===== config.mk =====
export PLATFORM = asap7
export DESIGN_NAME = maxpool2d_stream
export DESIGN_NICKNAME = d
export VERILOG_FILES = /design/src/rtl/maxpool2d_stream.sv
export SDC_FILE = /design/constraint.sdc
export NUM_CORES = 1
export LEC_CHECK = 0
export ABC_CLOCK_PERIOD_IN_PS = 340
export BUFFER_PORTS_ARGS = -buffer_cell BUFx2_ASAP7_75t_R
export CAP_MARGIN = 20
export CORE_MARGIN = 2
export CORE_UTILIZATION = 55
export CORNER = BC
export CTS_BUF_LIST = BUFx8_ASAP7_75t_R BUFx16f_ASAP7_75t_R
export CTS_CLUSTER_DIAMETER = 20
export DETAILED_ROUTE_END_ITERATION = 10
export HOLD_SLACK_MARGIN = 5.0
export PLACE_DENSITY = 0.79
export SLEW_MARGIN = 30
export SYNTH_ARGS = -nofsm -noshare
export SYNTH_HDL_FRONTEND = slang
export SYNTH_SLANG_ARGS = --single-unit

===== constraint.sdc =====
# times in ps, capacitances in fF
create_clock -name clk -period 340 [get_ports clk]
set_clock_uncertainty 20 [all_clocks]
set_input_delay 0 -clock clk [delete_from_list [all_inputs] [get_ports clk]]
set_output_delay 0 -clock clk [all_outputs]
set_load 5 [all_outputs]

===== src/rtl/maxpool2d_stream.sv =====
// maxpool2d_stream: streaming 2x2/stride-2 max pooling over a raster pixel stream; optional fused ReLU via MAXPOOL_RELU_EN
module maxpool2d_stream #(
  parameter int DATA_W   = 8,
  parameter int CHANNELS = 2,
  parameter int IMG_W    = 6,
  parameter int IMG_H    = 6
) (
  input  logic                       clk,
  input  logic                       rst_n,
  input  logic                       clear,
  input  logic                       in_valid,
  output logic                       in_ready,
  input  logic [CHANNELS*DATA_W-1:0] in_data,
  output logic                       out_valid,
  input  logic                       out_ready,
  output logic [CHANNELS*DATA_W-1:0] out_data,
  output logic                       out_last
);
  localparam int W   = CHANNELS * DATA_W;
  localparam int XW  = $clog2(IMG_W);
  localparam int YW  = $clog2(IMG_H);
  localparam int LW  = IMG_W / 2;
  localparam int LIW = LW > 1 ? $clog2(LW) : 1;
  logic [XW-1:0]  x;
  logic [YW-1:0]  y;
  logic [W-1:0]   hold, px, pair, quad;
  logic [W-1:0]   lb [LW];
  logic [LIW-1:0] li;
  logic           acc, x_end;
  assign in_ready = !clear && (!out_valid || out_ready);
  assign acc      = in_valid && in_ready;
  assign li       = LIW'(x >> 1);
  assign x_end    = x == XW'(IMG_W - 1);
  for (genvar c = 0; c < CHANNELS; c++) begin : g_ch
    logic [DATA_W-1:0] h, p, l, m;
`ifdef MAXPOOL_RELU_EN
    assign px[c*DATA_W +: DATA_W] = in_data[c*DATA_W+DATA_W-1] ? '0 : in_data[c*DATA_W +: DATA_W];
`else
    assign px[c*DATA_W +: DATA_W] = in_data[c*DATA_W +: DATA_W];
`endif
    assign h = hold[c*DATA_W +: DATA_W];
    assign p = px[c*DATA_W +: DATA_W];
    assign l = lb[li][c*DATA_W +: DATA_W];
    assign m = h > p ? h : p;
    assign pair[c*DATA_W +: DATA_W] = m;
    assign quad[c*DATA_W +: DATA_W] = m > l ? m : l;
  end
  // raster counters, even-column hold register and registered pooled output
  always_ff @(posedge clk or negedge rst_n)
    if (!rst_n) begin
      x         <= '0;
      y         <= '0;
      hold      <= '0;
      out_valid <= 1'b0;
      out_last  <= 1'b0;
      out_data  <= '0;
    end else if (clear) begin
      x         <= '0;
      y         <= '0;
      out_valid <= 1'b0;
      out_last  <= 1'b0;
    end else begin
      if (acc) begin
        x <= x_end ? '0 : x + 1'b1;
        if (x_end) y <= y == YW'(IMG_H - 1) ? '0 : y + 1'b1;
        if (!x[0]) hold <= px;
      end
      if (acc && x[0] && y[0]) begin
        out_data  <= quad;
        out_valid <= 1'b1;
        out_last  <= x == XW'(2 * LW - 1) && y == YW'(2 * (IMG_H / 2) - 1);
      end else if (out_ready) begin
        out_valid <= 1'b0;
        out_last  <= 1'b0;
      end
    end
  // line buffer keeps the horizontal pair max of each even row for the row below
  always_ff @(posedge clk)
    if (acc && x[0] && !y[0]) lb[li] <= pair;
endmodule

===== asap7_excerpts/config.mk =====
# Some lines of asap7/config.mk
# The design's config.mk overrides what is set with ?=.
export DONT_USE_CELLS          = *x1p*_ASAP7* *xp*_ASAP7*
export DONT_USE_CELLS          += SDF* ICG*
export MIN_ROUTING_LAYER       ?= M2
export MIN_CLK_ROUTING_LAYER   ?= M4
export MAX_ROUTING_LAYER       ?= M7

===== asap7_excerpts/tech.lef =====
# Some lines of asap7/lef/asap7_tech_1x_201209.lef
LAYER M2
  TYPE ROUTING ;
  DIRECTION HORIZONTAL ;
  WIDTH 0.018 ;
  PITCH 0.045 0.036 ;
END M2
LAYER M3
  TYPE ROUTING ;
  DIRECTION VERTICAL ;
  PITCH 0.036 ;
  WIDTH 0.018 ;
END M3
LAYER M4
  TYPE ROUTING ;
  DIRECTION HORIZONTAL ;
  PITCH 0.048 ;
  WIDTH 0.024 ;
END M4
LAYER M5
  TYPE ROUTING ;
  DIRECTION VERTICAL ;
  PITCH 0.048 ;
  WIDTH 0.024 ;
END M5
LAYER M6
  TYPE ROUTING ;
  DIRECTION HORIZONTAL ;
  PITCH 0.064 ;
  WIDTH 0.032 ;
END M6
LAYER M7
  TYPE ROUTING ;
  DIRECTION VERTICAL ;
  PITCH 0.064 ;
  WIDTH 0.032 ;
  TYPE ROUTING ;
  DIRECTION VERTICAL ;
END M7
# Some lines of asap7/lef/asap7sc7p5t_28_R_1x_220121a.lef
SITE asap7sc7p5t
  CLASS CORE ;
  SIZE 0.054 BY 0.270 ;
END asap7sc7p5t

===== asap7_excerpts/setRC.tcl =====
# Some lines of asap7/setRC.tcl
# kohm/um and fF/um, for estimates until the routed wires are extracted.
set_layer_rc -layer M2 -resistance 4.62311E-02 -capacitance 1.84542E-01
set_layer_rc -layer M3 -resistance 3.63251E-02 -capacitance 1.53955E-01
set_layer_rc -layer M4 -resistance 2.03083E-02 -capacitance 1.89434E-01
set_layer_rc -layer M5 -resistance 1.93005E-02 -capacitance 1.71593E-01
set_layer_rc -layer M6 -resistance 1.18619E-02 -capacitance 1.76146E-01
set_layer_rc -layer M7 -resistance 1.25311E-02 -capacitance 1.47030E-01
set_wire_rc -signal -resistance 3.23151E-02 -capacitance 1.73323E-01
set_wire_rc -clock -resistance 5.13971E-02 -capacitance 1.44549E-01

===== asap7_excerpts/cells.lib =====
/* Parts of the Liberty data used for synthesis and timing (excerpt, values as in the source). It
   holds, for a selection of cell families, the type with the most total area after synthesis (run
   1). It also covers part of the worst setup path after layout (run 1). Some of that path's arcs
   have their delay table, with only the index points near the path's slews and loads. Of an arc's
   conditions, only those that set its delay on the path are kept. The other tables are samples, cut
   to their first index points. All files have the units and conditions of the first. Everything
   else is left out. */
/* asap7/lib/NLDM/asap7sc7p5t_AO_RVT_FF_nldm_211120.lib.gz */
library (asap7sc7p5t_AO_RVT_FF_nldm_211120) {
  delay_model : table_lookup;
  capacitive_load_unit (1,ff);
  leakage_power_unit : "1pW";
  time_unit : "1ps";
  voltage_unit : "1V";
  input_threshold_pct_fall : 50;
  input_threshold_pct_rise : 50;
  nom_temperature : 0;
  nom_voltage : 0.77;
  output_threshold_pct_fall : 50;
  output_threshold_pct_rise : 50;
  slew_lower_threshold_pct_fall : 10;
  slew_lower_threshold_pct_rise : 10;
  slew_upper_threshold_pct_fall : 90;
  slew_upper_threshold_pct_rise : 90;
  operating_conditions (PVT_0P77V_0C) {
    process : 1;
    temperature : 0;
    voltage : 0.77;
  }
  lu_table_template (delay_template_7x7_x1) {
    variable_1 : input_net_transition;
    variable_2 : total_output_net_capacitance;
  }
  cell (AOI221x1_ASAP7_75t_R) {
    area : 0.20412;
    pin (Y) {
      direction : output;
      function : "(!A1 * !B1 * !C) + (!A1 * !B2 * !C) + (!A2 * !B1 * !C) + (!A2 * !B2 * !C)";
      timing () {
        related_pin : "A1";
        timing_sense : negative_unate;
        timing_type : combinational;
        when : "(A2 * !B1 * !B2 * !C)";
        cell_fall (delay_template_7x7_x1) {
          index_1 ("10, 20");
          index_2 ("1.44, 2.88, 5.76");
          values ( \
            "16.9801, 22.9439, 34.6932", \
            "19.87, 26.0233, 37.6974" \
          );
        }
      }
    }
    pin (A1) {
      direction : input;
      capacitance : 0.975663;
    }
    pin (A2) {
      direction : input;
      capacitance : 0.929709;
    }
    pin (B1) {
      direction : input;
      capacitance : 0.978058;
    }
    pin (B2) {
      direction : input;
      capacitance : 0.937198;
    }
    pin (C) {
      direction : input;
      capacitance : 0.953341;
    }
  }
}
/* asap7/lib/NLDM/asap7sc7p5t_INVBUF_RVT_FF_nldm_220122.lib.gz */
library (asap7sc7p5t_INVBUF_RVT_FF_nldm_211120) {
  lu_table_template (delay_template_7x7_x1) {
    variable_1 : input_net_transition;
    variable_2 : total_output_net_capacitance;
  }
  cell (BUFx3_ASAP7_75t_R) {
    area : 0.08748;
    pin (Y) {
      direction : output;
      function : "A";
      timing () {
        related_pin : "A";
        timing_sense : positive_unate;
        timing_type : combinational;
        cell_fall (delay_template_7x7_x1) {
          index_1 ("20, 40, 80");
          index_2 ("5.76, 11.52");
          values ( \
            "21.196, 26.0084", \
            "26.0286, 30.9357", \
            "32.795, 37.8172" \
          );
        }
      }
    }
    pin (A) {
      direction : input;
      capacitance : 0.693513;
    }
  }
}
/* asap7/lib/NLDM/asap7sc7p5t_OA_RVT_FF_nldm_211120.lib.gz */
library (asap7sc7p5t_OA_RVT_FF_nldm_211120) {
  lu_table_template (delay_template_7x7_x1) {
    variable_1 : input_net_transition;
    variable_2 : total_output_net_capacitance;
  }
  cell (OA211x2_ASAP7_75t_R) {
    area : 0.11664;
    pin (Y) {
      direction : output;
      function : "(A1 * B * C) + (A2 * B * C)";
      timing () {
        related_pin : "B";
        timing_sense : positive_unate;
        timing_type : combinational;
        when : "(A1 * A2 * C)";
        cell_fall (delay_template_7x7_x1) {
          index_1 ("10, 20, 40");
          index_2 ("1.44, 2.88");
          values ( \
            "27.1545, 30.0301", \
            "30.2822, 33.1619", \
            "37.2423, 40.0897" \
          );
        }
      }
    }
    pin (A1) {
      direction : input;
      capacitance : 0.541166;
    }
    pin (A2) {
      direction : input;
      capacitance : 0.570419;
    }
    pin (B) {
      direction : input;
      capacitance : 0.437017;
    }
    pin (C) {
      direction : input;
      capacitance : 0.447261;
    }
  }
  cell (OA21x2_ASAP7_75t_R) {
    area : 0.10206;
    leakage_power () {
      value : 118.393;
    }
    pin (Y) {
      direction : output;
      function : "(A1 * B) + (A2 * B)";
    }
    pin (A1) {
      direction : input;
      capacitance : 0.618357;
    }
    pin (A2) {
      direction : input;
      capacitance : 0.64849;
    }
    pin (B) {
      direction : input;
      capacitance : 0.636321;
    }
  }
}
/* asap7/lib/NLDM/asap7sc7p5t_SIMPLE_RVT_FF_nldm_211120.lib.gz */
library (asap7sc7p5t_SIMPLE_RVT_FF_nldm_250407) {
  lu_table_template (delay_template_7x7) {
    variable_1 : input_net_transition;
    variable_2 : total_output_net_capacitance;
  }
  cell (AND4x1_ASAP7_75t_R) {
    area : 0.10206;
    pin (Y) {
      direction : output;
      function : "(A * B * C * D)";
      timing () {
        related_pin : "D";
        timing_sense : positive_unate;
        timing_type : combinational;
        cell_rise (delay_template_7x7) {
          index_1 ("5, 10");
          index_2 ("0.72, 1.44, 2.88, 5.76");
          values ( \
            "21.5407, 24.4278, 29.2699, 37.665", \
            "22.1376, 25.022, 29.858, 38.2563" \
          );
        }
      }
    }
    pin (A) {
      direction : input;
      capacitance : 0.65759;
    }
    pin (B) {
      direction : input;
      capacitance : 0.613859;
    }
    pin (C) {
      direction : input;
      capacitance : 0.612111;
    }
    pin (D) {
      direction : input;
      capacitance : 0.630056;
    }
  }
  cell (NAND2x1_ASAP7_75t_R) {
    area : 0.08748;
    cell_leakage_power : 73.0228;
    leakage_power () {
      value : 73.0228;
    }
    pin (Y) {
      direction : output;
      function : "(!A) + (!B)";
    }
    pin (A) {
      direction : input;
      capacitance : 1.07898;
    }
    pin (B) {
      direction : input;
      capacitance : 1.08055;
    }
  }
  cell (OR3x1_ASAP7_75t_R) {
    area : 0.08748;
    pin (Y) {
      direction : output;
      function : "(A) + (B) + (C)";
      timing () {
        related_pin : "A";
        timing_sense : positive_unate;
        timing_type : combinational;
        cell_fall (delay_template_7x7) {
          index_1 ("20, 40, 80");
          index_2 ("1.44, 2.88, 5.76");
          values ( \
            "24.6317, 28.8915, 36.2849", \
            "29.1725, 33.542, 41.0852", \
            "35.8486, 40.2492, 47.8224" \
          );
        }
      }
    }
    pin (A) {
      direction : input;
      capacitance : 0.653695;
    }
    pin (B) {
      direction : input;
      capacitance : 0.613187;
    }
    pin (C) {
      direction : input;
      capacitance : 0.646268;
    }
  }
  cell (XNOR2x2_ASAP7_75t_R) {
    area : 0.16038;
    pin (Y) {
      direction : output;
      function : "(A * B) + (!A * !B)";
      timing () {
        related_pin : "B";
        timing_sense : non_unate;
        timing_type : combinational;
        cell_rise (delay_template_7x7) {
          index_1 ("10, 20, 40");
          index_2 ("1.44, 2.88");
          values ( \
            "21.748, 24.0141", \
            "24.3823, 26.647", \
            "27.984, 30.251" \
          );
        }
      }
    }
    pin (A) {
      direction : input;
      capacitance : 1.08224;
    }
    pin (B) {
      direction : input;
      capacitance : 1.01434;
    }
  }
}
/* asap7/lib/NLDM/asap7sc7p5t_SEQ_RVT_FF_nldm_220123.lib */
library (asap7sc7p5t_SEQ_RVT_FF_nldm_220123) {
  lu_table_template (delay_template_7x7) {
    variable_1 : input_net_transition;
    variable_2 : total_output_net_capacitance;
  }
  power_lut_template (passive_power_template_7x1) {
    variable_1 : input_transition_time;
  }
  cell (DFFASRHQNx1_ASAP7_75t_R) {
    area : 0.37908;
    leakage_power () {
      value : 190.671;
    }
    pin (QN) {
      direction : output;
      function : "IQN";
      timing () {
        related_pin : "CLK";
        timing_sense : non_unate;
        timing_type : rising_edge;
        cell_rise (delay_template_7x7) {
          index_1 ("10, 20, 40");
          index_2 ("0.72, 1.44, 2.88");
          values ( \
            "38.459, 42.001, 47.8334", \
            "41.1668, 44.7092, 50.5411", \
            "45.1073, 48.6359, 54.4694" \
          );
        }
      }
    }
    pin (CLK) {
      direction : input;
      capacitance : 0.503152;
      internal_power () {
        when : "(!D * !RESETN * !SETN * !QN)";
        rise_power (passive_power_template_7x1) {
          index_1 ("5, 10, 20");
          values ( \
            "0.3345, 0.32966, 0.324972" \
          );
        }
      }
    }
    pin (D) {
      direction : input;
      capacitance : 0.623429;
    }
    pin (RESETN) {
      direction : input;
      capacitance : 0.802909;
    }
    pin (SETN) {
      direction : input;
      capacitance : 1.16446;
    }
    ff (IQN,IQNN) {
      clear : "!SETN";
      clocked_on : "CLK";
      next_state : "!D";
      preset : "!RESETN";
    }
  }
}

# == Word-level counts from Yosys, hierarchy flattened ==
# Memory sizes are Yosys's and may differ from the RTL's.
# Index checks and enable logic that the tools add are counted.
# totals
reg_bits,40
latch_bits,0
ram_bits,48
mem_bits_ro,0
in_bits,21
out_inout_bits,19
wordCells,51
memories,1
# mem_list
memory,words,width,read_ports,rd_clocked_by_memory_dff,wr,line_no,rtl
lb,3,16,1,0,1,27,logic [W-1:0] lb [LW];
# classes
n_addsub,2
mul,0
div_mod_pow,0
n_lt_le_gt_ge,4
n_eq_ne,2
shift,0
n_mux,18
bitwise_logic,2
reduce_logical,16
# op_table
op,n
8-bit > comparator,4
8-bit 2-to-1 mux,4
3-bit 2-to-1 mux,7
1-bit 2-to-1 mux,7
3-bit by 1-bit adder with 3-bit output (second input constant),2
3-bit == test (second input constant),2
1-bit logical AND,6
2-bit AND reduction,2
2-bit nonzero test,2
1-bit logical NOT,3
3-bit AND reduction,1
3-bit nonzero test,1
1-bit NOT,2
1-bit logical OR,1

# == Logic depth before layout (Yosys ltp) ==
# Gate-level depths: netlist (run 1).
# depth
ltp_word,8
mapped_depth,14
ltp_nobuf,10

# == Worst setup path before layout (run 1) ==
# OpenSTA, ideal clock, no wires.
# synth_timing
path_kind,reg-to-reg
from,register hold[8]
to,register out_data[10]
setup_time_ps,14.7
t_arrival_ps,347.6
required_ps,305.3
setup_slack_ps,-42.3
stages_incl_launch_ff,14
n_path_buf,3
period_less_slack_ps,382.3
path_cell_list,DFFASRHQNx1 > OA211x2 > OR5x1 > AO21x1 > BUFx3 > AO21x2 > AO21x1 > XNOR2x2 > AND4x1 > BUFx3 > AOI221x1 > BUFx6f > NAND2x1 > AO31x2
# synth_via
elab_chain_len,4
# synth_rtl
element,line_no,rtl
"start, declared",26,"logic [W-1:0] hold, px, pair, quad;"
"start signal, assigned",66,if (!x[0]) hold <= px;
8-bit > comparator,44,assign m = h > p ? h : p;
8-bit 2-to-1 mux (*),44,
8-bit > comparator,46,assign quad[c*DATA_W +: DATA_W] = m > l ? m : l;
8-bit 2-to-1 mux (*),46,
"end signal, assigned",69,out_data <= quad;
"end, declared",16,"output logic [CHANNELS*DATA_W-1:0] out_data,"
# Mark *: on every way between the ends. The rest lies on a longest branch, timed or not.
# A chain may end at the register's enable or synchronous reset.

# == Worst setup path in the final report (run 1) ==
# layout_timing
from,register hold[14]
to,register out_data[9]
# Same word-level chain as after synthesis.

# == Use of the excerpt's cells after synthesis (run 1) ==
# synth_cells_by_type
cell_type,n,area_um2
DFFASRHQNx1,40,15.163
OA21x2,66,6.736
NAND2x1,74,6.474
OA211x2,24,2.799
XNOR2x2,15,2.406
OR3x1,12,1.050
AND4x1,5,0.510
BUFx3,5,0.437
AOI221x1,1,0.204
types not in the excerpt (32),362,43.026
total,604,78.805

# == Cell delays on the worst setup path of the routed design (run 1) ==
# Extracted parasitics: loads include the wires, and delays are computed at the effective capacitance, not at the whole load.
# layout_launch
path_kind,reg-to-reg
launch_clock_arrival_ps,41.1
# layout_path_arcs
cell_type,pins,edge_in_out,input_wire_delay_ps,input_slew_ps,load_cap_fF,cell_delay_ps
DFFASRHQNx1,CLK->QN,rise->rise,0.0,13.3,1.83,44.4
XNOR2x2,B->Y,rise->fall,0.2,21.0,1.42,27.7
OR4x1,C->Y,fall->fall,0.1,8.5,3.55,34.9
OR3x1,A->Y,fall->fall,0.3,24.9,2.33,28.3
OA211x2,B->Y,fall->fall,0.1,17.0,0.90,28.2
AO21x2,B->Y,fall->fall,0.1,9.7,2.30,20.6
XNOR2x2,B->Y,fall->rise,0.4,10.7,1.51,22.0
AND4x1,D->Y,rise->rise,0.1,9.1,1.96,26.6
AOI221x1,A1->Y,rise->fall,0.2,18.0,2.65,24.4
BUFx3,A->Y,fall->fall,0.2,35.5,9.40,27.7
OAI21x1,A2->Y,fall->rise,0.8,20.5,0.55,10.2
AO22x1,B1->Y,rise->rise,0.0,13.8,0.77,16.7
# layout_capture
t_arrival_ps,355.5
required_ps,347.7
setup_slack_ps,-7.8

==> results of run 1 <==
per-layer routing:
| layer | part of all wire, % | vias to the layer above | track usage (%) | routed length, um |
|---|---|---|---|---|
| M7 | 0 | - | 0 | 0 |
| M6 | 0 | 0 | 0 | 0 |
| M5 | 2.0 | 2 | 2.09 | 34 |
| M4 | 11 | 41 | 1.54 | 183 |
| M3 | 49 | 397 | 16.1 | 828 |
| M2 | 38 | 3424 | 19.1 | 645 |
| M1 | - | 2430 | - | - |
kinds of logic (layout without fill, tap and decap cells):
group / Yosys count / after routing / share of synthesized area (%)
other: 1 / 40 / 0.0555
flip-flops: 88 / 88 / 37.0
XOR/XNOR: 22 / 22 / 4.55
AND/OR/NAND/NOR: 183 / 183 / 21.2
AO/OA/AOI/OAI: 206 / 206 / 28.8
adder cells (fa/ha/maj): 9 / 9 / 1.50
buffers and inverters: 95 / 264 / 6.88
power breakdown:
group,switching [W],leakage [nW],internal (W)
Sequential,0.0000511,10.7,0.000437
Combinational,0.000329,47.6,0.000412
Clock,0.000146,1.80,0.000141
registers in the layout, summed over array words and instances, names as in the netlist:
register and count:
lb 48, hold 16, out_data 16, x 3, y 3, out_last 1, out_valid 1
through the flow:
step	utilization, %	worst slack, ps
after floorplan	-	-30.6
after global placement	63.9	-1.46
after detailed placement	63.9	-3.85
after CTS	70.4	-4.65
after global routing	70.7	-13.7
final	70.7	-7.82
worst min-delay path: cells and delay by family:
kind / cells / cell delay, ps
AO/OA/AOI/OAI: 1 / 14
buffers and inverters: 5 / 67
final cells by class:
class	instances	area, um^2	area share (%)
Clock buffer	10	1.75	1.79
Clock inverter	6	0.423	0.433
Inverter	64	2.80	2.87
Multi-Input combinational cell	420	44.5	45.6
Sequential cell	88	29.2	29.9
Tap cell	86	2.51	2.57
Tie cell	40	1.75	1.79
Timing Repair Buffer	184	14.7	15.1
worst paths after layout:
path	from	end	slack (ps)
min in group asynchronous	rst_n	y[1]$_DFFE_PN0P_	9
worst max-delay path	hold[14]$_DFFE_PN0P_	out_data[9]$_DFFE_PN0P_	-8
worst min-delay path	in_data[4]	hold[4]$_DFFE_PN0P_	7
max in group asynchronous	rst_n	hold[10]$_DFFE_PN0P_	265
worst min register to register	out_data[15]$_DFFE_PN0P_	out_data[15]$_DFFE_PN0P_	20
worst max register to register	hold[14]$_DFFE_PN0P_	out_data[9]$_DFFE_PN0P_	-8
cell usage in the layout (no fill, tap or decap), drive strengths merged, types with 3 or more instances in the layout:
| master | instances |
|---|---|
| BUF | 194 |
| NAND2 | 74 |
| INV | 70 |
| OA21 | 66 |
| AO21 | 62 |
| DFFHQN | 48 |
| DFFASRHQN | 40 |
| TIEHI | 40 |
| AND2 | 31 |
| NOR2 | 25 |
| OA211 | 24 |
| XNOR2 | 19 |
| OAI21 | 16 |
| OR2 | 13 |
| OR3 | 12 |
| MAJ | 9 |
| OR4 | 8 |
| AOI21 | 8 |
| AND3 | 8 |
| AO22 | 8 |
| AO222 | 7 |
| AND4 | 5 |
| OR5 | 3 |
| XOR2 | 3 |
what timing repair did:
action	4_1_cts	5_1_grt
setup buffers	4	2
hold buffers	86	0
gates resized for setup	4	6
hold endpoints to repair	122	0
cloned	1	0
setup endpoints to repair	14	14
pin swaps	8	19
==> run_results.csv, run 1 <==
group,metric,value,unit
status,run_status,"complete, but fails checks",
status,violations,"setup timing",
synthesis,synth_top_area_cell,"DFFASRHQNx1",
cts,cts-root-buf,"BUFx8",
synthesis,ys_seq_area_share,37.0,%
final_layout,diodes,0,
hold_path,holdPathStages,6,
cts,cts_tree,"done",
final_layout,stdcell_count,898,
critical_path,critPathSlowestCell,"DFFASRHQNx1",
sta,tightestPinTransition,134,ps
cts,cts.path.max_buffers,2,
synthesis,netlist_area,78.8,um^2
final_layout,areaGrowthSynthToFinish,23.8,%
synthesis,netlist_top_cells_count,"NAND2x1 (74), OA21x2 (66), INVx1 (64)",
critical_path,critPathKind,"reg -> reg",
placement,portBuffers,39,
cts,numCtsBuffers,9,
critical_path,reg2regPathDepth,11,
floorplan,initial_core_util,57.1,%
power,ir_drop,5.92,mV
synthesis,synthDistinctLibCells,41,
placement,dp_hpwl,1180,um
floorplan,core,138,um^2
route,wl,1690,um
cts,cts_max_level,3,
synthesis,syn_inst,604,
sta,max_freq,2880,MHz
floorplan,die_w,16.0,um
sta,hold_viol,0,
placement,globalplace.congestion,0.553,
final_layout,design_area,97.6,um^2
power,p_leak,60.1,nW
sta,rsz0062_at_grt,"yes",
sta,slew_headroom,58.1,%
critical_path,cp.depth,11,
final_layout,nets,828,
final_layout,n_fill_cell,704,
global_route,grt_max_degree,41,
synthesis,async_flop_share,45.5,%
floorplan,rows,43,
route,via_count,6294,
run,cap_violations,0,
route,routed_via_density,7.01,
critical_path,arrival,356,ps
floorplan,die-area,255,um^2
sta,tns,-51.7,ps
cts,clock_sinks,88,
placement,place_inst,789,
sta,setup_viol,7,
synthesis,synth_top_area_share,19.2,%
synthesis,synth_top_flop_cell,"DFFHQNx1",
cts,path_clk_slew,14,ps
sta,fin_crit,348,ps
critical_path,critical_path_buf_inv_count,1,
sta,final.setup.worst_slack,-7.82,ps
route,wl_per_cell,1.88,um
floorplan,fp.dieH,16.0,um
route,dr.pass1.iters,6,
global_route,grt_pass1_wl,2750,um
critical_path,startpoint_type,"flop",
sta,timing.hold.ws,6.93,ps
critical_path,critPathMaxFanout,7,
global_route,grt_pass1_vias,5739,
power,finalPower,0.00152,W
floorplan,pin_count,40,
placement,placed_area,88.1,um^2
critical_path,crit_family,"compound AO/OA/AOI/OAI gates",
critical_path,worstSetupEndpointType,"flop",
global_route,track_usage,8.01,%
synthesis,yosysWarningCount,1,
synthesis,synth_area_leaders,"DFFASRHQNx1 (19%), DFFHQNx1 (18%), OA21x2 (8.5%)",
route,final_antenna_net_count,0,
power,p_per_area,15500,nW/um^2
synthesis,yosys.cell_count.top_type,"NAND2x1",
critical_path,cp_slowest_stage_delay,44,ps
sta,slew_violations,0,
critical_path,crit_path_frequent_cell,"XNOR2x2",
critical_path,crit_chain,"XNOR2x2 -> OR4x1 -> OR3x1 -> OA211x2 -> AO21x2 -> XNOR2x2 -> AND4x1 -> AOI221x1 -> BUFx3 -> OAI21x1 -> AO22x1",
route,drt_iter0_markers,173,
sta,fin_crit_sh,102,%
synthesis,postSynthAreaPerCell,0.130,um^2
final_layout,drive_above_1_share,47.9,%
cts,clock_latency,42,ps
hold_path,hp-class,"in -> reg",
critical_path,required,348,ps
route,drc,0,
synthesis,synth_seq_cells,88,
global_route,grt_overflow_total,0,
No activity file was read; power rests on OpenSTA's default activity.
==> run 2: changes to the inputs <==
--- a/config.mk
+++ b/config.mk
@@ -5,17 +5,17 @@
 export SDC_FILE = /design/constraint.sdc
 export NUM_CORES = 1
 export LEC_CHECK = 0
-export ABC_CLOCK_PERIOD_IN_PS = 340
+export ABC_AREA = 1
 export BUFFER_PORTS_ARGS = -buffer_cell BUFx2_ASAP7_75t_R
 export CAP_MARGIN = 20
 export CORE_MARGIN = 2
-export CORE_UTILIZATION = 55
+export CORE_UTILIZATION = 56
 export CORNER = BC
 export CTS_BUF_LIST = BUFx8_ASAP7_75t_R BUFx16f_ASAP7_75t_R
 export CTS_CLUSTER_DIAMETER = 20
 export DETAILED_ROUTE_END_ITERATION = 10
 export HOLD_SLACK_MARGIN = 5.0
-export PLACE_DENSITY = 0.79
+export PLACE_DENSITY = 0.8
 export SLEW_MARGIN = 30
 export SYNTH_ARGS = -nofsm -noshare
 export SYNTH_HDL_FRONTEND = slang
==> run 2 against run 1 <==
Net effect: combinational power grew 33%; area after synthesis grew 17%; sequential power grew 15%; critical path type unchanged; critical endpoint is now out_data[8]$_DFFE_PN0P_; maximum frequency grew 5.2%; via count grew 6.9%; final cell count grew 15%; final area grew 13%; global-route usage shrank 0.11 points; largest cell class unchanged; the run now ends clean; register-to-register slack gained 17 ps; worst setup slack gained 17 ps.
==> run_results.csv, run 2 <==
group,metric,value,unit
route,drt_iter0_markers,131,
cts,clock_latency,43,ps
power,intPower,0.00107,W
synthesis,synth_top_area_share,16.4,%
power,p_leak,64.2,nW
hold_path,hp-class,"in -> async",
critical_path,reg2regPathDepth,17,
sta,hold_viol,0,
global_route,grt_busiest_layer,"M2",
final_layout,final_core_util,69.6,%
sta,slew_violations,0,
floorplan,die_w,16.8,um
sta,setup_viol,0,
synthesis,async_flop_share,45.5,%
final_layout,nets,961,
power,p_sw,0.000784,W
synthesis,yosys.cell_count.top_type,"NOR2x1",
synthesis,ys_seq_area_share,31.6,%
global_route,grt_util_m3,16.7,%
critical_path,r2r_slack,9,ps
cts,cts.path.max_buffers,2,
final_layout,diodes,0,
placement,dp_hpwl,1310,um
power,seqPwrFrac,30.2,%
floorplan,fp.dieH,16.8,um
placement,globalplace.congestion,0.586,
global_route,m2_usage,17.9,%
route,final_antenna_net_count,0,
cts,cts_tree,"done",
synthesis,synth_seq_cells,88,
sta,fin_crit,331,ps
floorplan,initial_core_util,58.3,%
floorplan,core,158,um^2
synthesis,synth_area_leaders,"DFFASRHQNx1 (16%), DFFHQNx1 (15%), NOR2x1 (11%)",
critical_path,required,348,ps
run,cap_violations,0,
cts,clock_sinks,88,
route,dr.pass1.iters,4,
critical_path,startpoint_type,"flop",
synthesis,synth_top_area_cell,"DFFASRHQNx1",
sta,tns,0,ps
sta,tightestPinTransition,149,ps
sta,slew_headroom,53.5,%
power,switching_share,42.2,%
power,comb_power_share,52.9,%
sta,max_freq,3030,MHz
cts,numCtsBuffers,9,
final_layout,areaGrowthSynthToFinish,19.4,%
status,run_status,"completed",
final_layout,regMostFlops,"lb",
route,routed_via_density,6.49,
synthesis,netlist_top_cells_count,"NOR2x1 (118), INVx1 (109), AO21x1 (88)",
final_layout,final_cell_mix,"BUFx2 (134), NOR2x1 (117), INVx1 (109), AO21x1 (88), OAI21x1 (69)",
sta,fin_crit_sh,97.2,%
route,wl_per_cell,1.76,um
synthesis,netlist_area,92.3,um^2
cts,cts_max_level,3,
floorplan,pin_count,40,
global_route,gr-usage-m4,1.46,%
critical_path,worstSetupEndpointType,"flop",
route,drc,0,
critical_path,crit_start,"hold[15]$_DFFE_PN0P_",
power,p_per_area,16900,nW/um^2
critical_path,r2r_end,"out_data[8]$_DFFE_PN0P_",
critical_path,critPathKind,"reg -> reg",
placement,portBuffers,39,
cts,path_clk_slew,17,ps
synthesis,syn_inst,748,
power,ir_drop,4.69,mV
final_layout,final_common_cell,"BUFx2",
global_route,grt_max_degree,41,
synthesis,synth_top_flop_cell,"DFFHQNx1",
final_layout,drive_above_1_share,31.5,%
final_layout,largest_reg_flops,48,
global_route,track_usage,7.90,%
synthesis,synthDistinctLibCells,35,
critical_path,r2r_start,"hold[15]$_DFFE_PN0P_",
global_route,grt_overflow_total,0,
final_layout,reg.largest.list,"lb x48, hold x16, out_data x16",
synthesis,yosysWarningCount,1,
global_route,grt_pass1_vias,6519,
critical_path,arrival,339,ps
floorplan,die-area,283,um^2
route,via_count,6729,
cts,cts-root-buf,"BUFx8",
route,wl,1830,um
power,power_frac_clock,16.9,%
final_layout,n_fill_cell,749,
synthesis,postSynthAreaPerCell,0.123,um^2
sta,timing.hold.ws,6.33,ps
global_route,grt_pass1_wl,3020,um
floorplan,rows,46,
critical_path,critPathMaxFanout,11,
run 2: cell types whose count changed in the layout (fill, tap and decap cells not counted), sizes merged, moves of 18 or more:
| cell | change |
|---|---|
| INV | +48 |
| NOR3 | +18 |
| AOI21 | +35 |
| NOR2 | +107 |
| NAND2 | -22 |
| OA211 | -24 |
| AO21 | +26 |
| OA21 | -61 |
| OAI21 | +53 |
run 2: stage by stage:
| stage | std cells | setup WS, ps | area [um^2] | total power [W] |
|---|---|---|---|---|
| after floorplan | 787 | -3.59 | 94.1 | 0.00137 |
| after global placement | 908 | 8.75 | 98.5 | 0.00144 |
| after detailed placement | 908 | -0.987 | 98.5 | 0.00145 |
| after CTS | 1020 | 1.03 | 108 | 0.00180 |
| after global routing | 1037 | -1.50 | 110 | 0.00192 |
| final | 1037 | 9.50 | 110 | 0.00186 |
run 2: layout make-up:
| class | count | area [um^2] | share of cell area [%] |
|---|---|---|---|
| tie | 40 | 1.75 | 1.59 |
| timing repair buffer | 182 | 14.7 | 13.4 |
| multi-input combinational | 505 | 54.2 | 49.2 |
| clock inverter | 5 | 0.671 | 0.609 |
| sequential | 88 | 29.2 | 26.5 |
| inverter | 114 | 5.07 | 4.61 |
| tap | 92 | 2.68 | 2.44 |
| clock buffer | 11 | 1.92 | 1.75 |
run 2: power by group through the flow:
stage / clock (W) / sequential, W / combinational, W
6_report: 0.000313 / 0.000561 / 0.000984
3_3_place_gp: 0 / 0.000570 / 0.000868
2_1_floorplan: 0 / 0.000562 / 0.000810
4_1_cts: 0.000312 / 0.000562 / 0.000926
3_5_place_dp: 0 / 0.000573 / 0.000881
5_1_grt: 0.000326 / 0.000566 / 0.00103
run 2: worst max-delay path by stage:
| stage | endpoint | slack [ps] | cells past startpoint |
|---|---|---|---|
| 3_5_place_dp | out_data[12]$_DFFE_PN0P_ | -1 | 14 |
| 2_1_floorplan | out_data[0]$_DFFE_PN0P_ | -4 | 16 |
| 4_1_cts | out_data[1]$_DFFE_PN0P_ | 1 | 16 |
| 6_report | out_data[8]$_DFFE_PN0P_ | 9 | 17 |
| 3_3_place_gp | out_data[13]$_DFFE_PN0P_ | 9 | 14 |
| 5_1_grt | out_data[10]$_DFFE_PN0P_ | -2 | 17 |
run 2: kinds of logic (layout without fill, tap and decap cells):
logic type | count (synthesis) | count (layout) | share of synthesized area, %
other cells | 1 | 40 | 0.0474
buf+inv | 154 | 312 | 9.79
simple gates | 256 | 256 | 28.2
flops | 88 | 88 | 31.6
compound gates | 233 | 233 | 27.6
fa+ha+maj | 1 | 1 | 0.142
xor+xnor | 15 | 15 | 2.62
run 2: worst max-delay path, cell delays in order (launching register included):
cell         delay [ps]
DFFASRHQNx1          56
XNOR2x2              33
NOR2x1               14
NAND2x1              10
OAI21x1              16
OAI21x1              11
BUFx6f               20
BUFx6f               16
NAND2x1               9
AOI21x1              10
OAI21x1              17
INVx2                 9
NAND2x2              11
NOR2x2                9
AOI21x1              11
BUFx6f               17
OAI21x1               9
OAI21x1              11
run 2: what timing repair did:
item | in CTS | in global routing
endpoints found under the hold margin | 122 | 1
hold buffers | 94 | 1
resized for setup | 0 | 2
pin swaps | 1 | 5
setup buffers | 2 | 16
endpoints found under the setup margin | 7 | 14
run 2: per-layer routing:
metal / routed length, um / up-vias / share of wire, %
M4: 135 / 49 / 7.4
M7: 0 / - / 0
M3: 966 / 315 / 53
M5: 37 / 0 / 2.0
M1: - / 2740 / -
M6: 0 / 0 / 0
M2: 686 / 3625 / 38
==> run 3: changes to the inputs <==
--- a/config.mk
+++ b/config.mk
@@ -16,6 +16,7 @@
 export DETAILED_ROUTE_END_ITERATION = 10
 export HOLD_SLACK_MARGIN = 5.0
 export PLACE_DENSITY = 0.8
+export REMOVE_ABC_BUFFERS = 1
 export SLEW_MARGIN = 30
 export SYNTH_ARGS = -nofsm -noshare
 export SYNTH_HDL_FRONTEND = slang
==> run 3 against run 2 <==
Net effect: via count rose by 4.5%; clock-buffer cell count did not move; worst setup slack got worse by 1.6 ps; combinational power rose by 0.5%; critical path depth fell by 1; worst hold slack improved by 1.6 ps; die area did not move; wire length rose by 5.0%; critical endpoint is now out_data[1]$_DFFE_PN0P_.
==> run_results.csv, run 3 (same netlist as run 2, synthesis figures left out) <==
group,metric,value,unit
status,run_status,"completed",
final_layout,drive_above_1_share,31.9,%
placement,dp_hpwl,1330,um
power,p_sw,0.000770,W
floorplan,pin_count,40,
floorplan,initial_core_util,58.3,%
floorplan,die-area,283,um^2
route,drt_iter0_markers,96,
sta,hold_viol,0,
sta,timing.hold.ws,7.89,ps
final_layout,final_cell_mix,"BUFx2 (132), NOR2x1 (117), INVx1 (111), AO21x1 (88), OAI21x1 (69)",
final_layout,nets,970,
route,via_count,7032,
critical_path,critPathMaxFanout,13,
final_layout,diodes,0,
global_route,grt_max_degree,41,
sta,fin_crit_sh,97.7,%
route,final_antenna_net_count,0,
critical_path,r2r_start,"hold[3]$_DFFE_PN0P_",
final_layout,final_core_util,69.7,%
placement,portBuffers,39,
placement,globalplace.congestion,0.592,
final_layout,areaGrowthSynthToFinish,19.6,%
hold_path,hp-class,"in -> reg",
sta,fin_crit,332,ps
cts,path_clk_slew,13,ps
cts,clock_latency,42,ps
placement,placed_area,98.7,um^2
final_layout,reg.largest.list,"lb x48, hold x16, out_data x16",
floorplan,core,158,um^2
power,seqPwrFrac,30.3,%
cts,cts_tree,"done",
critical_path,arrival,340,ps
cts,cts_max_level,3,
route,drc,0,
route,wl,1920,um
cts,numCtsBuffers,9,
critical_path,startpoint_type,"flop",
final_layout,regMostFlops,"lb",
route,dr.pass1.iters,4,
global_route,grt_pass1_vias,6707,
sta,tightestPinTransition,147,ps
floorplan,rows,46,
power,power_frac_clock,16.4,%
power,comb_power_share,53.4,%
cts,cts.path.max_buffers,2,
power,ir_drop,4.75,mV
power,p_per_area,16800,nW/um^2
final_layout,multiInputGateArea,54.1,um^2
critical_path,worstSetupEndpointType,"flop",
final_layout,design_area,110,um^2
sta,slew_headroom,54.2,%
hold_path,hold_start,"in_data[6]",
power,p_leak,64.7,nW
sta,setup_viol,0,
final_layout,final_common_cell,"BUFx2",
cts,cts-root-buf,"BUFx8",
final_layout,seq_area,29.2,um^2
power,switching_share,41.6,%
floorplan,fp.dieH,16.8,um
floorplan,die_w,16.8,um
cts,clock_sinks,88,
final_layout,largest_reg_flops,48,
global_route,track_usage,8.08,%
critical_path,required,348,ps
route,wl_per_cell,1.83,um
critical_path,crit_start,"hold[3]$_DFFE_PN0P_",
sta,slew_violations,0,
final_layout,n_fill_cell,702,
route,routed_via_density,6.72,
critical_path,critPathKind,"reg -> reg",
run,cap_violations,0,
global_route,grt_overflow_total,0,
global_route,grt_pass1_wl,3080,um
sta,max_freq,3010,MHz
power,intPower,0.00108,W
## run 3: cell count changes in the layout (fill, tap and decap cells not counted), sizes merged
| cell | delta |
|---|---|
| BUF | +9 |
| CKINVDC | -1 |
| INV | +1 |
## run 3: power groups by stage
stage	Clock (W)	Sequential [W]	Combinational, W
final	0.000303	0.000561	0.000989
after global routing	0.000318	0.000566	0.00103
after floorplan	0	0.000574	0.000764
after detailed placement	0	0.000573	0.000880
after global placement	0	0.000570	0.000864
after CTS	0.000305	0.000562	0.000934
## run 3: through the flow
stage	instances	setup TNS [ps]	setup slack (ps)	power, W
5_1_grt	1046	-7.00	-2.30	0.00191
2_1_floorplan	747	-475	-42.0	0.00134
3_5_place_dp	911	-16.7	-3.01	0.00145
6_report	1046	0	7.87	0.00185
4_1_cts	1025	0	2.29	0.00180
3_3_place_gp	911	0	6.08	0.00143
## run 3: final timing paths
kind / slack, ps / cells after the start / end
setup / recovery: 8 / 16 / out_data[1]$_DFFE_PN0P_
hold / removal: 8 / 6 / hold[6]$_DFFE_PN0P_
setup reg to reg: 8 / 16 / out_data[1]$_DFFE_PN0P_
hold reg to reg: 28 / 2 / out_data[12]$_DFFE_PN0P_
max in group asynchronous: 258 / 5 / hold[0]$_DFFE_PN0P_
min in group asynchronous: 10 / 5 / hold[15]$_DFFE_PN0P_
## run 3: area by class of cell
type,count,share of cell area (%)
Clock buffer,11,1.88
Clock inverter,5,0.251
Inverter,114,4.60
Multi-Input combinational cell,505,49.0
Sequential cell,88,26.4
Tap cell,92,2.43
Tie cell,40,1.58
Timing Repair Buffer,191,13.8
## run 3: routing by layer
metal | GRT usage (%) | vias to the layer above | wire (um)
M7 | 0.121 | - | 3
M6 | 0 | 2 | 0
M5 | 2.86 | 2 | 67
M4 | 1.24 | 55 | 170
M3 | 16.8 | 419 | 971
M2 | 18.0 | 3796 | 703
M1 | - | 2758 | -
## run 3: worst max-delay path, stage by stage (launching register included)
cell and delay (ps):
DFFASRHQNx1 53, BUFx3 23, NAND2x1 12, OAI21x1 11
OAI21x1 10, NAND2x2 11, NAND2x2 28, BUFx3 21
AOI21x1 10, OAI21x1 18, NAND2x2 11, INVx2 9
NAND3x1 12, NOR2x2 10, BUFx3 22, NOR3x1 17
OAI21x1 11
## run 3: what timing repair did
action / CTS / global route
hold endpoints to repair: 125 / 0
pin swaps: 2 / 7
hold buffers: 93 / 0
gates resized for setup: 0 / 4
setup endpoints to repair: 13 / 14
setup buffers: 5 / 20
gates cloned: 0 / 1
